File: config.mk
export PLATFORM = asap7
export DESIGN_NAME = deserializer
export DESIGN_NICKNAME = d
export VERILOG_FILES = /design/src/rtl/deserializer.sv
export SDC_FILE = /design/constraint.sdc
export NUM_CORES = 1
export LEC_CHECK = 0
export BUFFER_PORTS_ARGS = -buffer_cell BUFx2_ASAP7_75t_R
export CAP_MARGIN = 15
export CORE_MARGIN = 2.5
export CORE_UTILIZATION = 52
export CORNER = BC
export CTS_BUF_LIST = BUFx16f_ASAP7_75t_R
export CTS_CLUSTER_DIAMETER = 8
export DETAILED_ROUTE_END_ITERATION = 7
export PLACE_DENSITY = 0.77
export SLEW_MARGIN = 20
export SYNTH_ARGS = -nofsm -noshare
export SYNTH_HDL_FRONTEND = slang
export SYNTH_SLANG_ARGS = --single-unit
File: constraint.sdc
# times in ps, capacitances in fF
create_clock -name clk_i -period 190 [get_ports clk_i]
set_clock_uncertainty 15 [all_clocks]
set_input_delay 9.5 -clock clk_i [delete_from_list [all_inputs] [get_ports clk_i]]
set_output_delay 9.5 -clock clk_i [all_outputs]
set_load 5 [all_outputs]
File: src/rtl/deserializer.sv
// deserializer
//   Reassembles an MSB-first serial stream into parallel words. A frame is a
//   run of consecutive cycles with ser_data_val_i high. Full-width frames are
//   emitted on the edge that captures the last bit. Shorter frames are emitted
//   when the valid run ends: frames of 3 or more bits are emitted left-aligned
//   with their bit count, and frames of 1 or 2 bits are dropped and flagged.
//
// Ports
//   clk_i             clock, posedge
//   arst_n_i          async reset, active low
//   ser_data_i        serial bit, frame MSB first
//   ser_data_val_i    serial bit valid
//   deser_data_o      reassembled word, MSB-aligned, unused low bits zero
//   deser_data_mod_o  valid bit count of deser_data_o (0 = full width)
//   deser_data_val_o  one-cycle strobe for deser_data_o/deser_data_mod_o
//   short_frame_o     one-cycle strobe: 1- or 2-bit frame discarded
//   busy_o            frame collection in progress
module deserializer #(
  parameter int DATA_BUS_WIDTH = 16,
  parameter int DATA_MOD_WIDTH = $clog2(DATA_BUS_WIDTH)
) (
  input  logic                      clk_i,
  input  logic                      arst_n_i,
  input  logic                      ser_data_i,
  input  logic                      ser_data_val_i,
  output logic [DATA_BUS_WIDTH-1:0] deser_data_o,
  output logic [DATA_MOD_WIDTH-1:0] deser_data_mod_o,
  output logic                      deser_data_val_o,
  output logic                      short_frame_o,
  output logic                      busy_o
);

  localparam int CW = DATA_MOD_WIDTH + 1;
  localparam logic [CW-1:0] LAST_IDX = CW'(DATA_BUS_WIDTH - 1);
  localparam logic [CW-1:0] MIN_KEEP = CW'(3);
  localparam logic [DATA_BUS_WIDTH-1:0] MSB_ONE = {1'b1, {(DATA_BUS_WIDTH-1){1'b0}}};

  typedef enum logic [1:0] {
    IDLE_S = 2'd0,
    RECV_S = 2'd1
  } state_t;

  state_t                    r_state, w_state_nxt;
  logic [DATA_BUS_WIDTH-1:0] r_shift_buf;
  logic [CW-1:0]             r_bit_cnt;

  logic                      w_capture, w_full, w_partial, w_short;
  logic [DATA_BUS_WIDTH-1:0] w_bit_vec, w_shift_nxt;

  // Each bit is written straight to its final slot (DATA_BUS_WIDTH-1-bit_cnt),
  // so the buffer is always MSB-aligned with zeros below the captured bits and
  // a partial frame needs no realignment shift.
  assign w_bit_vec   = MSB_ONE >> r_bit_cnt;
  assign w_shift_nxt = ser_data_i ? (r_shift_buf | w_bit_vec) : r_shift_buf;

  always_comb begin
    w_state_nxt = r_state;
    w_capture   = 1'b0;
    w_full      = 1'b0;
    w_partial   = 1'b0;
    w_short     = 1'b0;
    case (r_state)
      IDLE_S: begin
        if (ser_data_val_i) begin
          w_capture   = 1'b1;
          w_state_nxt = RECV_S;
        end
      end
      RECV_S: begin
        if (ser_data_val_i) begin
          w_capture = 1'b1;
          if (r_bit_cnt == LAST_IDX) begin
            w_full      = 1'b1;
            w_state_nxt = IDLE_S;
          end
        end else begin
          // Valid run ended early: keep 3+ bit frames, flag 1-2 bit runs.
          if (r_bit_cnt >= MIN_KEEP) w_partial = 1'b1;
          else                       w_short   = 1'b1;
          w_state_nxt = IDLE_S;
        end
      end
      default: begin
`ifdef SYNTHESIS
        w_state_nxt = IDLE_S;
`else
        w_state_nxt = state_t'('x);
`endif
      end
    endcase
  end

  always_ff @(posedge clk_i or negedge arst_n_i) begin
    if (!arst_n_i) begin
      r_state <= IDLE_S;
    end else begin
      r_state <= w_state_nxt;
    end
  end

  always_ff @(posedge clk_i or negedge arst_n_i) begin
    if (!arst_n_i) begin
      r_shift_buf      <= '0;
      r_bit_cnt        <= '0;
      deser_data_o     <= '0;
      deser_data_mod_o <= '0;
      deser_data_val_o <= 1'b0;
      short_frame_o    <= 1'b0;
    end else begin
      deser_data_val_o <= 1'b0;
      short_frame_o    <= 1'b0;
      if (w_full) begin
        deser_data_o     <= w_shift_nxt;
        deser_data_mod_o <= '0;
        deser_data_val_o <= 1'b1;
        r_shift_buf      <= '0;
        r_bit_cnt        <= '0;
      end else if (w_partial) begin
        deser_data_o     <= r_shift_buf;
        deser_data_mod_o <= r_bit_cnt[DATA_MOD_WIDTH-1:0];
        deser_data_val_o <= 1'b1;
        r_shift_buf      <= '0;
        r_bit_cnt        <= '0;
      end else if (w_short) begin
        short_frame_o    <= 1'b1;
        r_shift_buf      <= '0;
        r_bit_cnt        <= '0;
      end else if (w_capture) begin
        r_shift_buf      <= w_shift_nxt;
        r_bit_cnt        <= r_bit_cnt + 1'b1;
      end
    end
  end

  assign busy_o = (r_state == RECV_S);

endmodule

; ---- After elaboration in Yosys (flattened, before gate mapping)
; Index checks and enable logic that the tools add are counted.
[op_classes]
add_sub_neg = 1
multipliers = 0
div_mod_pow = 0
magnitude_cmp = 1
eq_ne = 4
shift = 1
n_mux = 33
bitwise = 1
n_reduce_logical = 5
[op_table]
columns = cell, n
row1 = $mux 16, 7
row2 = $mux 5, 4
row3 = $mux 1, 16
row4 = $or 16x16->16, 1
row5 = $shr 16x5->16 const A, 1
row6 = $mux 4, 2
row7 = $mux 2, 3
row8 = $add 5x1->5 const B, 1
row9 = $eq 5x4->1 const B, 1
row10 = $ge 5x2->1 const B, 1
row11 = $pmux 2 s2, 1
row12 = $reduce_bool 4->1, 1
row13 = $ne 3x2->1 const B, 1
row14 = $eq 2x1->1 const B, 1
row15 = $logic_not 2->1, 1
row16 = $ne 2x2->1 const B, 1
row17 = $reduce_and 2->1, 1
row18 = $reduce_bool 2->1, 1
row19 = $reduce_or 2->1, 1
[totals]
register_bits = 45
latchBits = 0
ramBits = 0
mem_bits_ro = 0
out_inout_bits = 23
wordCells = 53
n_memories = 0

; ---- Longest topological paths before layout
; Gate-level depths: netlist (run 1).
[logic_depth]
word_depth = 7
ltp_mapped = 8
mapped_depth_nobuf = 5

; ---- Least setup slack after synthesis (run 1)
; OpenSTA, ideal clock, no wires.
[synth_path]
path_kind = register to register
start = register r_bit_cnt[2]
end = register deser_data_o[0]
setup_ps = 14.6
arrival_time_ps = 189.8
setup_slack_ps = -29.4
stages_incl_launch_ff = 8
cell_sequence = DFFASRHQNx1 OR3x1 OR4x1 AO21x1 BUFx6f BUFx6f NAND2x1 OA21x2
[synth_between]
elab_chain_cells = 5
word_cells_on_any_way = 13
cone_classes = order compare: 1 / eq/ne: 1 / shift: 1 / mux: 8 / bitwise: 1 / reduce/logical: 1
[synth_lines]
columns = item, line
row1 = from (decl), 45  ; logic [CW-1:0] r_bit_cnt;
row2 = from (signal assigned), 130  ; r_bit_cnt <= r_bit_cnt + 1'b1;
row3 = $ge 5x2->1 or $eq 5x4->1 (tied branches), "78, 72"
row4 = "$mux 1, on equally long branches", "78, 72"
row5 = $mux 1, 70  ; if (ser_data_val_i) begin
row6 = $mux 1, 62  ; case (r_state)
row7 = $reduce_bool 2->1 (no line) or $mux 16 (tied branches), n/a
row8 = to (signal assigned), 113  ; deser_data_o <= w_shift_nxt;
row9 = to (signal assigned), 119  ; deser_data_o <= r_shift_buf;
row10 = to (decl), 26  ; output logic [DATA_BUS_WIDTH-1:0] deser_data_o,
; Parallel ways exist; a longest one is shown, timed or not.
; A chain may end at the register's enable or synchronous reset.

; ---- Worst setup path after layout (run 1)
[layout_path]
start = register r_bit_cnt[0]
end = register deser_data_o[13]
; The elaborated chain is that of the path after synthesis.

==> metrics.md, run 1 <==
| Metric | Value |
|---|---|
| Number of buffers added on ports | 26 |
| Reported max-cap violation count | 0 |
| All-Layer GR Usage | 0.0410 |
| Most common cell in the netlist | DFFASRHQNx1 |
| Post-placement cell count | 331 |
| Post-Syn Instances | 199 |
| Worst-Skew Late Latency | around 32 ps |
| First-pass GRT wire length | 858 um |
| Failing checks | hold timing, setup timing |
| Htree depth | 2 |
| Core Util, Final | 0.707 |
| # diodes | 0 |
| Reg clk slew, reported paths | slightly below 10 ps |
| Crit path time final | 206 ps |
| Register bit total from synthesis | 44 |
| Share of cells above drive strength 1 | 0.325 |
| Die H | 12.6 um |
| Largest net degree at the start of global routing | 45 |
| Register area share after synthesis | 0.558 |
| Adder-cell area share of the yosys netlist | 0 |
| Worst R2R End | deser_data_o[13] |
| Yosys cell types | 20 |
| Worst path slowest cell | DFFASRHQNx1 |
| Routed WL | 535 um |
| Initial cell density of the core | 0.547 |
| Number of core rows | 27 |
| Detail Route Antenna Nets | 0 |
| Final Net Count | 295 |
| Clock power frac | 0.276 |
| Flop pwr share | 0.345 |
| Maximum clock rate | 4.87 GHz |
| Slowest cell delay on critical path | 49 ps |
| Slew headroom | 0.542 |
| Cell Int Power | 0.000890 W |
| CTS tree | built |
| Vias in the first global route | roughly 1800 |
| Worst slew pin tran | 146 ps |
| Cell Area, Synth | 29.9 sq um |
| Final Worst Setup Slack | -15.5 ps |
| Pwr dens | 35900 mW/mm^2 |
| Gpl congestion | 0.516 |
| Crit. End Element | register |
| Worst-path maximum fanout | 10 |
| Critical-path cell list | OR3x1 -> OR4x1 -> AO21x2 -> BUFx6f -> AND2x2 -> AOI21x1 |
| Fillers | 302 |
| Width of the die | 12.6 um |
| Final hold violations | 11 |
| Seq. cell area | about 17 sq um |
| IO Count | 27 |
| Synth top area share | 0.558 |
| WS Path Type | register to register |
| Reg2reg path depth | 6 |
| Worst EP arrival | approximately 210 ps |
| Post-synth top cells | 44 x DFFASRHQNx1, 34 x INVx1, 21 x AOI21x1 |
| Fin area | 38.7 sq um |
| Synth top area cells | DFFASRHQNx1 56%, AOI21x1 8.2%, AND2x2 5.3% |
| Iteration-0 DRC Markers | 74 |
| Compound-Gate Fraction of Synth Area | 0.168 |
| Drt drc | 0 |
| Critical Path RT | 192 ps |
| RSZ-0062 raised after global routing | yes |
| Die area | 158 sq um |
| P&R area growth vs syn | 29.3% |
| Main combinational cell family by area after synthesis | simple AND/OR/NAND/NOR gates |
| Final setup viols | 21 |
| Worst reg-to-reg setup slack | -16 ps |
| Routed len/inst | between 1.5 and 2 um |
| Vias per std cell | between 5 and 6 |
| Top FF cell, synth | DFFASRHQNx1 |
| Area leader, netlist | DFFASRHQNx1 |
| Switch Pwr | 0.000498 W |
| Hold Worst Slack | -3.14 ps |
| Crit share post-route | 1.08 |
| Clock Path Buffers | 2 |
| Core ar. | 54.7 sq um |
| Synth warnings | 1 |
| Critical path startpoint category | register |
| Mean post-synth cell area | 0.150 sq um |
| Combinational power share | 0.379 |
| Buf+Inv Stages, Crit Path | 1 |
| Xor and xnor area share after synthesis | 0 |
| Worst R2R Start | r_bit_cnt[0] |
| Post-synthesis simple-gate area fraction | 0.189 |
| Status | finished with violations |
| CTS sink cnt | 44 |
| First-pass detailed-route iteration total | 2 |
| Area of the multi-input gates | 10.9 sq um |
| VDD IR max | 7.84 mV |
| Max-slew violation count | 0 |
| Leak Pwr | 19.5 nW |
| Fraction of registers with async set/reset | 1.00 |
| DR vias | 1925 |
| Crit-path leading delay family | simple AND/OR/NAND/NOR gates |
| Remaining global-route overflow | 0 |
| Hpwl dp | 403 um |
| Placement Cell Area | 36.1 sq um |
| Sw frac | 0.359 |
| Root buffer cell | BUFx16f |
| Worst hold path class | input port to asynchronous set/reset pin |
| TritonCTS Buffers | 5 |
| Final non-filler cell total | between 300 and 400 |
-- state kept, by name (all words and copies together), names as in the netlist --
register          count
deser_data_o         16
r_shift_buf          16
r_bit_cnt             5
deser_data_mod_o      4
deser_data_val_o      1
r_state               1
short_frame_o         1
-- how the worst max path moves through the flow --
stage	endpoint	cells after the start	from	slack (ps)
final	deser_data_o[13]	6	r_bit_cnt[0]	-16
after global routing	deser_data_o[14]	6	r_bit_cnt[0]	-20
after CTS	deser_data_mod_o[0]	6	r_bit_cnt[0]	-12
after detailed placement	deser_data_mod_o[0]	6	r_bit_cnt[0]	-13
after global placement	deser_data_mod_o[0]	6	r_bit_cnt[0]	-9
after floorplan	deser_data_o[10]	7	r_bit_cnt[2]	-25
-- area by class of cell --
class / instances / area share
multi-input cells: 110 / 0.281
repair buffers: 51 / 0.109
well taps: 54 / 0.0407
tie cells: 44 / 0.0498
clock inverters: 3 / 0.00490
inverters: 35 / 0.0415
clock buffers: 5 / 0.0415
flip-flops and latches: 44 / 0.431
-- power groups by stage --
stage	Combinational, W	Sequential [W]	Clock, W
3_3_place_gp	0.000514	0.000482	0
4_1_cts	0.000526	0.000479	0.000386
5_1_grt	0.000552	0.000485	0.000396
3_5_place_dp	0.000518	0.000484	0
6_report	0.000526	0.000479	0.000383
2_1_floorplan	0.000385	0.000475	0
-- repair_timing --
item	in CTS	in global routing
setup buffers	2	2
hold buffers	2	0
cloned	1	0
pin swaps	1	0
hold endpoints to repair	48	0
endpoints found under the setup margin	21	27
gates resized for setup	5	4
-- per-stage QoR --
step                setup slack, ps  TNS [ps]  total power, W
global route                  -19.6      -329         0.00143
CTS                           -11.9      -190         0.00139
finish                        -15.5      -244         0.00139
detailed placement            -13.2      -164         0.00100
global placement              -9.27     -92.3        0.000996
floorplan                     -25.5      -461        0.000860
-- worst register-to-register path, stage by stage (launching register included) --
cell and delay (ps):
DFFASRHQNx1 49, OR3x1 26, OR4x1 27, AO21x2 24, BUFx6f 18, AND2x2 22, AOI21x1 8
-- cells by family (layout without fill, tap and decap cells) --
family          after synthesis  after routing
flops                        44             44
compound gates               47             47
buf+inv                      44             94
simple gates                 63             63
other cells                   1             44
-- layer usage --
layer	routed length [um]	global-route usage	vias up
M7	0	0	-
M6	0	0	0
M5	11	0.0105	0
M4	57	0.0201	18
M3	260	0.0803	97
M2	205	0.0885	1035
M1	-	-	775
-- placed cells by master, fill, tap and decap left out --
cell | synthesis | final
DFFASRHQNx1 | 44 | 44
TIEHIx1 | 1 | 44
INVx1 | 34 | 35
BUFx2 | 5 | 28
AOI21x1 | 21 | 21
BUFx3 | 0 | 20
AND2x2 | 18 | 16
NAND2x1 | 14 | 14
OA21x2 | 12 | 12
AND3x1 | 10 | 9
AO21x1 | 10 | 9
OR3x1 | 6 | 6
OR4x1 | 5 | 5
BUFx16f | 0 | 5
OR2x2 | 3 | 3
AND4x1 | 3 | 3
OAI21x1 | 3 | 3
BUFx6f | 4 | 3
NOR2x1 | 3 | 2
AND2x4 | 0 | 2
AO21x2 | 0 | 1
INVx6 | 0 | 1
AO32x1 | 1 | 1
NOR2x2 | 0 | 1
AND3x2 | 0 | 1
AND5x1 | 1 | 1
INVx2 | 0 | 1
INVx4 | 0 | 1
Note: power is estimated with default switching activity, not from simulation.
==> run 2, diff against run 1 <==
--- a/config.mk
+++ b/config.mk
@@ -5,15 +5,16 @@
 export SDC_FILE = /design/constraint.sdc
 export NUM_CORES = 1
 export LEC_CHECK = 0
+export ABC_AREA = 0
 export BUFFER_PORTS_ARGS = -buffer_cell BUFx2_ASAP7_75t_R
 export CAP_MARGIN = 15
 export CORE_MARGIN = 2.5
-export CORE_UTILIZATION = 52
+export CORE_UTILIZATION = 49
 export CORNER = BC
 export CTS_BUF_LIST = BUFx16f_ASAP7_75t_R
 export CTS_CLUSTER_DIAMETER = 8
 export DETAILED_ROUTE_END_ITERATION = 7
-export PLACE_DENSITY = 0.77
+export PLACE_DENSITY_LB_ADDON = 0.3
 export SLEW_MARGIN = 20
 export SYNTH_ARGS = -nofsm -noshare
 export SYNTH_HDL_FRONTEND = slang
==> metrics.md, run 2 (same netlist as run 1, synthesis figures left out) <==
| Metric | Value |
|---|---|
| Largest net degree at the start of global routing | 45 (unchanged) |
| Top Registers | deser_data_o: 16 flops, r_shift_buf: 16 flops, r_bit_cnt: 5 flops |
| M2 Wirelength | 202 um (-1.5%) |
| Worst Setup SP | r_bit_cnt[0] |
| Switch Pwr | 0.000499 W (+0.28%) |
| CTS tree | built |
| Worst reg-to-reg setup slack | -13 ps (+3 ps) |
| Final Worst Setup Slack | -12.8 ps (+2.71 ps) |
| VDD IR max | 10.3 mV (+32%) |
| Remaining global-route overflow | 0 (unchanged) |
| # diodes | 0 (unchanged) |
| All-Layer GR Usage | 0.0412 (+0.000232) |
| Slew headroom | 0.560 (+0.0178) |
| Die H | 12.8 um (+1.8%) |
| Worst EP arrival | 204 ps (-3 ps) |
| Commonest non-fill, non-tap cells in the layout | 44 x DFFASRHQNx1, 44 x TIEHIx1, 34 x INVx1 |
| Slowest cell delay on critical path | 46 ps (-3 ps) |
| First-pass detailed-route iteration total | 2 (unchanged) |
| M4 Routed Length | 51 um (-11%) |
| Routed len/inst | 1.48 um (-4.4%) |
| Drt drc | 0 (unchanged) |
| M3 wire len | 241 um (-7.3%) |
| Worst path slowest cell | DFFASRHQNx1 |
| Root buffer cell | BUFx16f |
| Reported max-cap violation count | 0 (unchanged) |
| Number of core rows | 28 (+3.7%) |
| Final hold violations | 0 (-11) |
| CTS sink cnt | 44 (unchanged) |
| Leak Pwr | 19.0 nW (-2.6%) |
| Status | finished with violations |
| Htree depth | 2 (unchanged) |
| Crit share post-route | 1.07 (-0.0143) |
| Share of cells above drive strength 1 | 0.320 (-0.00575) |
| RSZ-0062 raised after global routing | yes |
| Final Net Count | 294 (-0.34%) |
| Failing checks | setup timing |
| Worst R2R Start | r_bit_cnt[0] |
| Fillers | 332 (+9.9%) |
| Routed WL | 513 um (-4.1%) |
| Crit path time final | 203 ps (-2.71 ps) |
| Vias in the first global route | 1786 (+1.7%) |
| Core Util, Final | 0.658 (-0.0486) |
| Cell Int Power | 0.000883 W (-0.76%) |
| Detail Route Antenna Nets | 0 (unchanged) |
| Critical path startpoint category | register |
| Initial cell density of the core | 0.512 (-0.0343) |
| Maximum clock rate | 4.93 GHz (+1.3%) |
| Worst-Skew Late Latency | 33 ps (about the same) |
| Hpwl dp | 392 um (-2.9%) |
| Worst slew pin tran | 141 ps (-5.71 ps) |
| Vias per std cell | 5.57 (about the same) |
| Final setup viols | 21 (unchanged) |
| Combinational power share | 0.372 (-0.007) |
| Sw frac | 0.361 (+0.00239) |
| Pwr dens | 36000 mW/mm^2 (+0.26%) |
| Crit. End Element | register |
| Max-slew violation count | 0 (unchanged) |
| Reg2reg path depth | 6 (unchanged) |
| WS Path Type | register to register |
| Reg clk slew, reported paths | 10 ps (about the same) |
| Gpl congestion | 0.503 (-2.6%) |
| Worst R2R End | deser_data_o[3] |
| DR vias | 1932 (+0.36%) |
| Number of buffers added on ports | 26 (unchanged) |
| Iteration-0 DRC Markers | 35 (-53%) |
| Clock Path Buffers | 2 (unchanged) |
| Final setup TNS | -195 ps (+48.1 ps) |
| Critical Path RT | 192 ps (about the same) |
| Flop pwr share | 0.345 (about the same) |
| Width of the die | 12.8 um (+1.8%) |
| Worst hold path class | input port to asynchronous set/reset pin |
| Worst-path maximum fanout | 8 (-2) |
| Core ar. | 58.4 sq um (+6.7%) |
| Die area | 164 sq um (+3.7%) |
| IO Count | 27 (unchanged) |
| P&R area growth vs syn | 28.5% |
| First-pass GRT wire length | 882 um (+2.8%) |
| Clock power frac | 0.283 (+0.007) |
| Critical-path cell list | OR3x1 -> OR4x1 -> AO21x2 -> BUFx3 -> AND2x2 -> AOI21x1 |
| TritonCTS Buffers | 5 (unchanged) |
[run 2: cell count changes in the layout (fill, tap and decap cells not counted), sizes merged]
| cell | before | now |
|---|---|---|
| BUF | 56 | 55 |
[run 2: how the worst max path moves through the flow]
stage / to / cells past startpoint
6_report: deser_data_o[3] / 6
5_1_grt: deser_data_o[14] / 6
4_1_cts: deser_data_mod_o[1] / 6
3_5_place_dp: deser_data_mod_o[1] / 6
3_3_place_gp: deser_data_mod_o[0] / 6
2_1_floorplan: deser_data_o[10] / 7
[run 2: timing repair]
action                                  in CTS  in global routing
gates resized for setup                      3                  1
endpoints found under the setup margin      21                 21
hold buffers                                 3                  0
pin swaps                                    1                  3
gates cloned                                 1                  0
setup buffers                                3                  0
hold endpoints to repair                    49                  0
[run 2: metal layers]
| metal | track usage | vias up | part of all wire |
|---|---|---|---|
| M7 | 0 | - | 0 |
| M6 | 0 | 0 | 0 |
| M5 | 0.0148 | 0 | 0.035 |
| M4 | 0.0203 | 18 | 0.099 |
| M3 | 0.0752 | 84 | 0.47 |
| M2 | 0.0916 | 1057 | 0.39 |
| M1 | - | 773 | - |
[run 2: critical path, delay by kind of cell (launching register included)]
kind | cells | cell delay [ps]
simple gates | 3 | 71
buf+inv | 1 | 20
flops | 1 | 46
compound gates | 2 | 31
[run 2: layout make-up]
class | instances | area (sq um) | share of cell area
repair buffers | 50 | 4.10 | 0.107
multi-input cells | 110 | 10.7 | 0.278
inverters | 35 | 1.57 | 0.0410
clock inverters | 3 | 0.233 | 0.00607
well taps | 56 | 1.63 | 0.0425
flip-flops and latches | 44 | 16.7 | 0.434
tie cells | 44 | 1.92 | 0.0501
clock buffers | 5 | 1.60 | 0.0417
[run 2: power by group through the flow]
stage	Sequential, W	Clock [W]	Combinational [W]
2_1_floorplan	0.000475	0	0.000385
5_1_grt	0.000484	0.000406	0.000542
4_1_cts	0.000478	0.000395	0.000524
3_3_place_gp	0.000483	0	0.000513
6_report	0.000477	0.000391	0.000514
3_5_place_dp	0.000484	0	0.000515
[run 2: stage by stage]
stage / worst slack (ps) / area (sq um) / hold WS, ps / power [W] / cells
after CTS: -9.19 / 38.4 / 0.952 / 0.00140 / 347
after floorplan: -25.5 / 31.9 / -22.4 / 0.000860 / 242
after detailed placement: -12.5 / 36.0 / 21.5 / 0.000999 / 332
after global placement: -8.81 / 36.0 / 21.2 / 0.000997 / 332
final: -12.8 / 38.4 / 1.00 / 0.00138 / 347
after global routing: -14.2 / 38.4 / 2.74 / 0.00143 / 347
==> run 3, diff against run 2 <==
--- a/config.mk
+++ b/config.mk
@@ -5,7 +5,7 @@
 export SDC_FILE = /design/constraint.sdc
 export NUM_CORES = 1
 export LEC_CHECK = 0
-export ABC_AREA = 0
+export ABC_AREA = 1
 export BUFFER_PORTS_ARGS = -buffer_cell BUFx2_ASAP7_75t_R
 export CAP_MARGIN = 15
 export CORE_MARGIN = 2.5
==> metrics.md, run 3 <==
| Metric | Value |
|---|---|
| DR vias | 2143 (+11%) |
| Maximum clock rate | 5.32 GHz (+8.0%) |
| Routed WL | 574 um (+12%) |
| Switch Pwr | 0.000415 W (-17%) |
| Seq. cell area | 16.7 sq um (unchanged) |
| Share of cells above drive strength 1 | 0.335 (+0.0157) |
| Fillers | 376 (+13%) |
| IO Count | 27 (unchanged) |
| Core ar. | 67.8 sq um (+16%) |
| Sw frac | 0.375 (+0.0141) |
| Worst-path maximum fanout | 11 (+3) |
| Critical path startpoint category | register |
| Pre-CTS setup slack | 1.38 ps (+13.8 ps) |
| Slew headroom | 0.553 (-0.00672) |
| Tot Pwr | 0.00111 W (-20%) |
| Reg clk slew, reported paths | 9 ps (about the same) |
| Cell Int Power | 0.000691 W (-22%) |
| Worst slew pin tran | 143 ps (+2.15 ps) |
| Vias in the first global route | 2021 (+13%) |
| Commonest non-fill, non-tap cells in the layout | 44 x DFFASRHQNx1, 44 x TIEHIx1, 43 x NAND2x1 |
| Flop pwr share | 0.295 (-0.050) |
| Remaining global-route overflow | 0 (unchanged) |
| Number of core rows | 30 (+7.1%) |
| Crit path time final | 188 ps (-15.0 ps) |
| Status | finished, final reports clean |
| Critical Path RT | 193 ps (about the same) |
| Mean post-synth cell area | 0.144 sq um (-4.4%) |
| Clock Path Buffers | 2 (unchanged) |
| Iteration-0 DRC Markers | 46 (+31%) |
| Crit share post-route | 0.989 (-0.0788) |
| Die area | 181 sq um (+10%) |
| WS Path Type | register to register |
| Worst reg-to-reg setup slack | 2 ps (+15 ps) |
| Final setup viols | 0 (-100%) |
| All-Layer GR Usage | 0.0401 (-0.00115) |
| P&R area growth vs syn | 26.2% |
| Vias per std cell | 5.36 (-3.8%) |
| Worst hold path class | input port to asynchronous set/reset pin |
| Die H | 13.4 um (+4.9%) |
| Post-Syn Instances | 243 (+22%) |
| # diodes | 0 (unchanged) |
| Worst-Skew Late Latency | 32 ps (about the same) |
| Pwr dens | 25100 mW/mm^2 (-30%) |
| Hpwl dp | 458 um (+17%) |
| Initial cell density of the core | 0.515 (+0.00280) |
| Top Registers | deser_data_o: 16 flops, r_shift_buf: 16 flops, r_bit_cnt: 5 flops |
| Slowest cell delay on critical path | 59 ps (+13 ps) |
| Htree depth | 2 (unchanged) |
| VDD IR max | 6.66 mV (-36%) |
| Leak Pwr | 23.3 nW (+23%) |
| Combinational power share | 0.344 (-0.028) |
| First-pass detailed-route iteration total | 3 (+1) |
| Final setup TNS | 0 ps (+195 ps) |
| Width of the die | 13.4 um (+4.9%) |
| Worst path slowest cell | DFFASRHQNx1 |
| Clock power frac | 0.361 (+0.078) |
| Reg2reg path depth | 7 (+1) |
| M4 Routed Length | 46 um (-9.8%) |
| Worst R2R Start | r_state[0] |
| TritonCTS Buffers | 5 (unchanged) |
| Max-slew violation count | 0 (unchanged) |
| Area leader, netlist | DFFASRHQNx1 |
| Final Worst Setup Slack | 2.18 ps (+15.0 ps) |
| Gpl congestion | 0.507 (+0.96%) |
| Register bit total from synthesis | 44 (unchanged) |
| Yosys cell types | 24 (+20%) |
| Worst EP arrival | 190 ps (-14 ps) |
| Root buffer cell | BUFx16f |
| Area of the multi-input gates | 14.7 sq um (+37%) |
| Drt drc | 0 (unchanged) |
| Detail Route Antenna Nets | 0 (unchanged) |
| CTS tree | built |
| Most common cell in the netlist | DFFASRHQNx1 |
| Post-synth top cells | 44 x DFFASRHQNx1, 43 x NAND2x1, 42 x INVx1 |
| Hold Worst Slack | 1.10 ps (+0.101 ps) |
| Number of buffers added on ports | 26 (unchanged) |
| Fraction of registers with async set/reset | 1.00 (unchanged) |
| Synth top area cells | DFFASRHQNx1 48%, NAND2x1 11%, NAND2x2 6.3% |
| Worst R2R End | deser_data_o[7] |
| Core Util, Final | 0.650 (-0.00823) |
| Register area share after synthesis | 0.478 (-0.0801) |
| Synth warnings | 1 (unchanged) |
| Largest net degree at the start of global routing | 45 (unchanged) |
| Routed len/inst | 1.44 um (-2.9%) |
| Critical-path cell list | NOR2x1 -> INVx2 -> OAI21x1 -> NAND2x2 -> BUFx12f -> NAND2x1 -> NAND2x1 |
| Crit. End Element | register |
| Synth top area share | 0.478 (-0.0801) |
| M3 wire len | 300 um (+24%) |
| Top FF cell, synth | DFFASRHQNx1 |
| CTS sink cnt | 44 (unchanged) |
| First-pass GRT wire length | 942 um (+6.8%) |
| Final hold violations | 0 (unchanged) |
| Worst path most repeated cell | NAND2x1 |
| Final Net Count | 343 (+17%) |
| M2 Wirelength | 211 um (+4.5%) |
| Reported max-cap violation count | 0 (unchanged) |
| Cell Area, Synth | 34.9 sq um (+17%) |
run 3: cell count changes after synthesis, sizes merged, moves of 7 or more:
cell,change
NAND2,+44
AOI21,-14
INV,+14
OAI21,+11
AO21,-7
AND2,-11
NOR2,+14
run 3: power by group through the flow:
stage	clock network [W]	registers (W)	logic [W]
3_5_place_dp	0	0.000330	0.000380
2_1_floorplan	0	0.000326	0.000295
5_1_grt	0.000414	0.000327	0.000400
4_1_cts	0.000404	0.000326	0.000383
6_report	0.000400	0.000326	0.000380
3_3_place_gp	0	0.000330	0.000378
run 3: timing repair:
action,4_1_cts,5_1_grt
hold buffers,3,0
endpoints found under the hold margin,48,0
endpoints found under the setup margin,0,33
gates resized for setup,0,5
setup buffers,0,2
run 3: stage by stage:
stage          instance area, sq um  cells
2_1_floorplan                  36.8    286
3_3_place_gp                   41.6    387
3_5_place_dp                   41.6    387
4_1_cts                        43.7    398
5_1_grt                        44.1    400
6_report                       44.1    400
run 3: worst max-delay path by stage:
stage,end,cells past startpoint,startpoint
final,deser_data_o[7],7,r_state[0]
after global routing,deser_data_o[5],7,r_bit_cnt[3]
after CTS,deser_data_o[7],7,r_state[0]
after detailed placement,deser_data_o[7],7,r_state[0]
after global placement,deser_data_o[7],7,r_state[0]
after floorplan,deser_data_o[10],7,r_bit_cnt[3]
run 3: cells by family after synthesis:
logic type / synth area share
AND/OR/NAND/NOR: 0.293
buffers and inverters: 0.103
flip-flops: 0.478
AO/OA/AOI/OAI: 0.125
other: 0.00125
run 3: final cells by class:
| cell class | count | area share |
|---|---|---|
| sequential | 44 | 0.378 |
| multi-input combinational | 139 | 0.332 |
| timing repair buffer | 56 | 0.111 |
| inverter | 49 | 0.0526 |
| tie | 44 | 0.0437 |
| tap | 60 | 0.0397 |
| clock buffer | 5 | 0.0364 |
| clock inverter | 3 | 0.00595 |
run 3: critical path, delay by kind of cell (launching register included):
family	cells	cell delay, ps
compound gates	1	13
buf+inv	2	28
flops	1	59
simple gates	4	52
run 3: routing by layer:
metal	global-route usage	vias to the layer above	share of wire
M3	0.0829	77	0.52
M4	0.0160	21	0.080
M6	0	0	0
M1	-	875	-
M2	0.0832	1170	0.37
M7	0	-	0
M5	0.0119	0	0.026
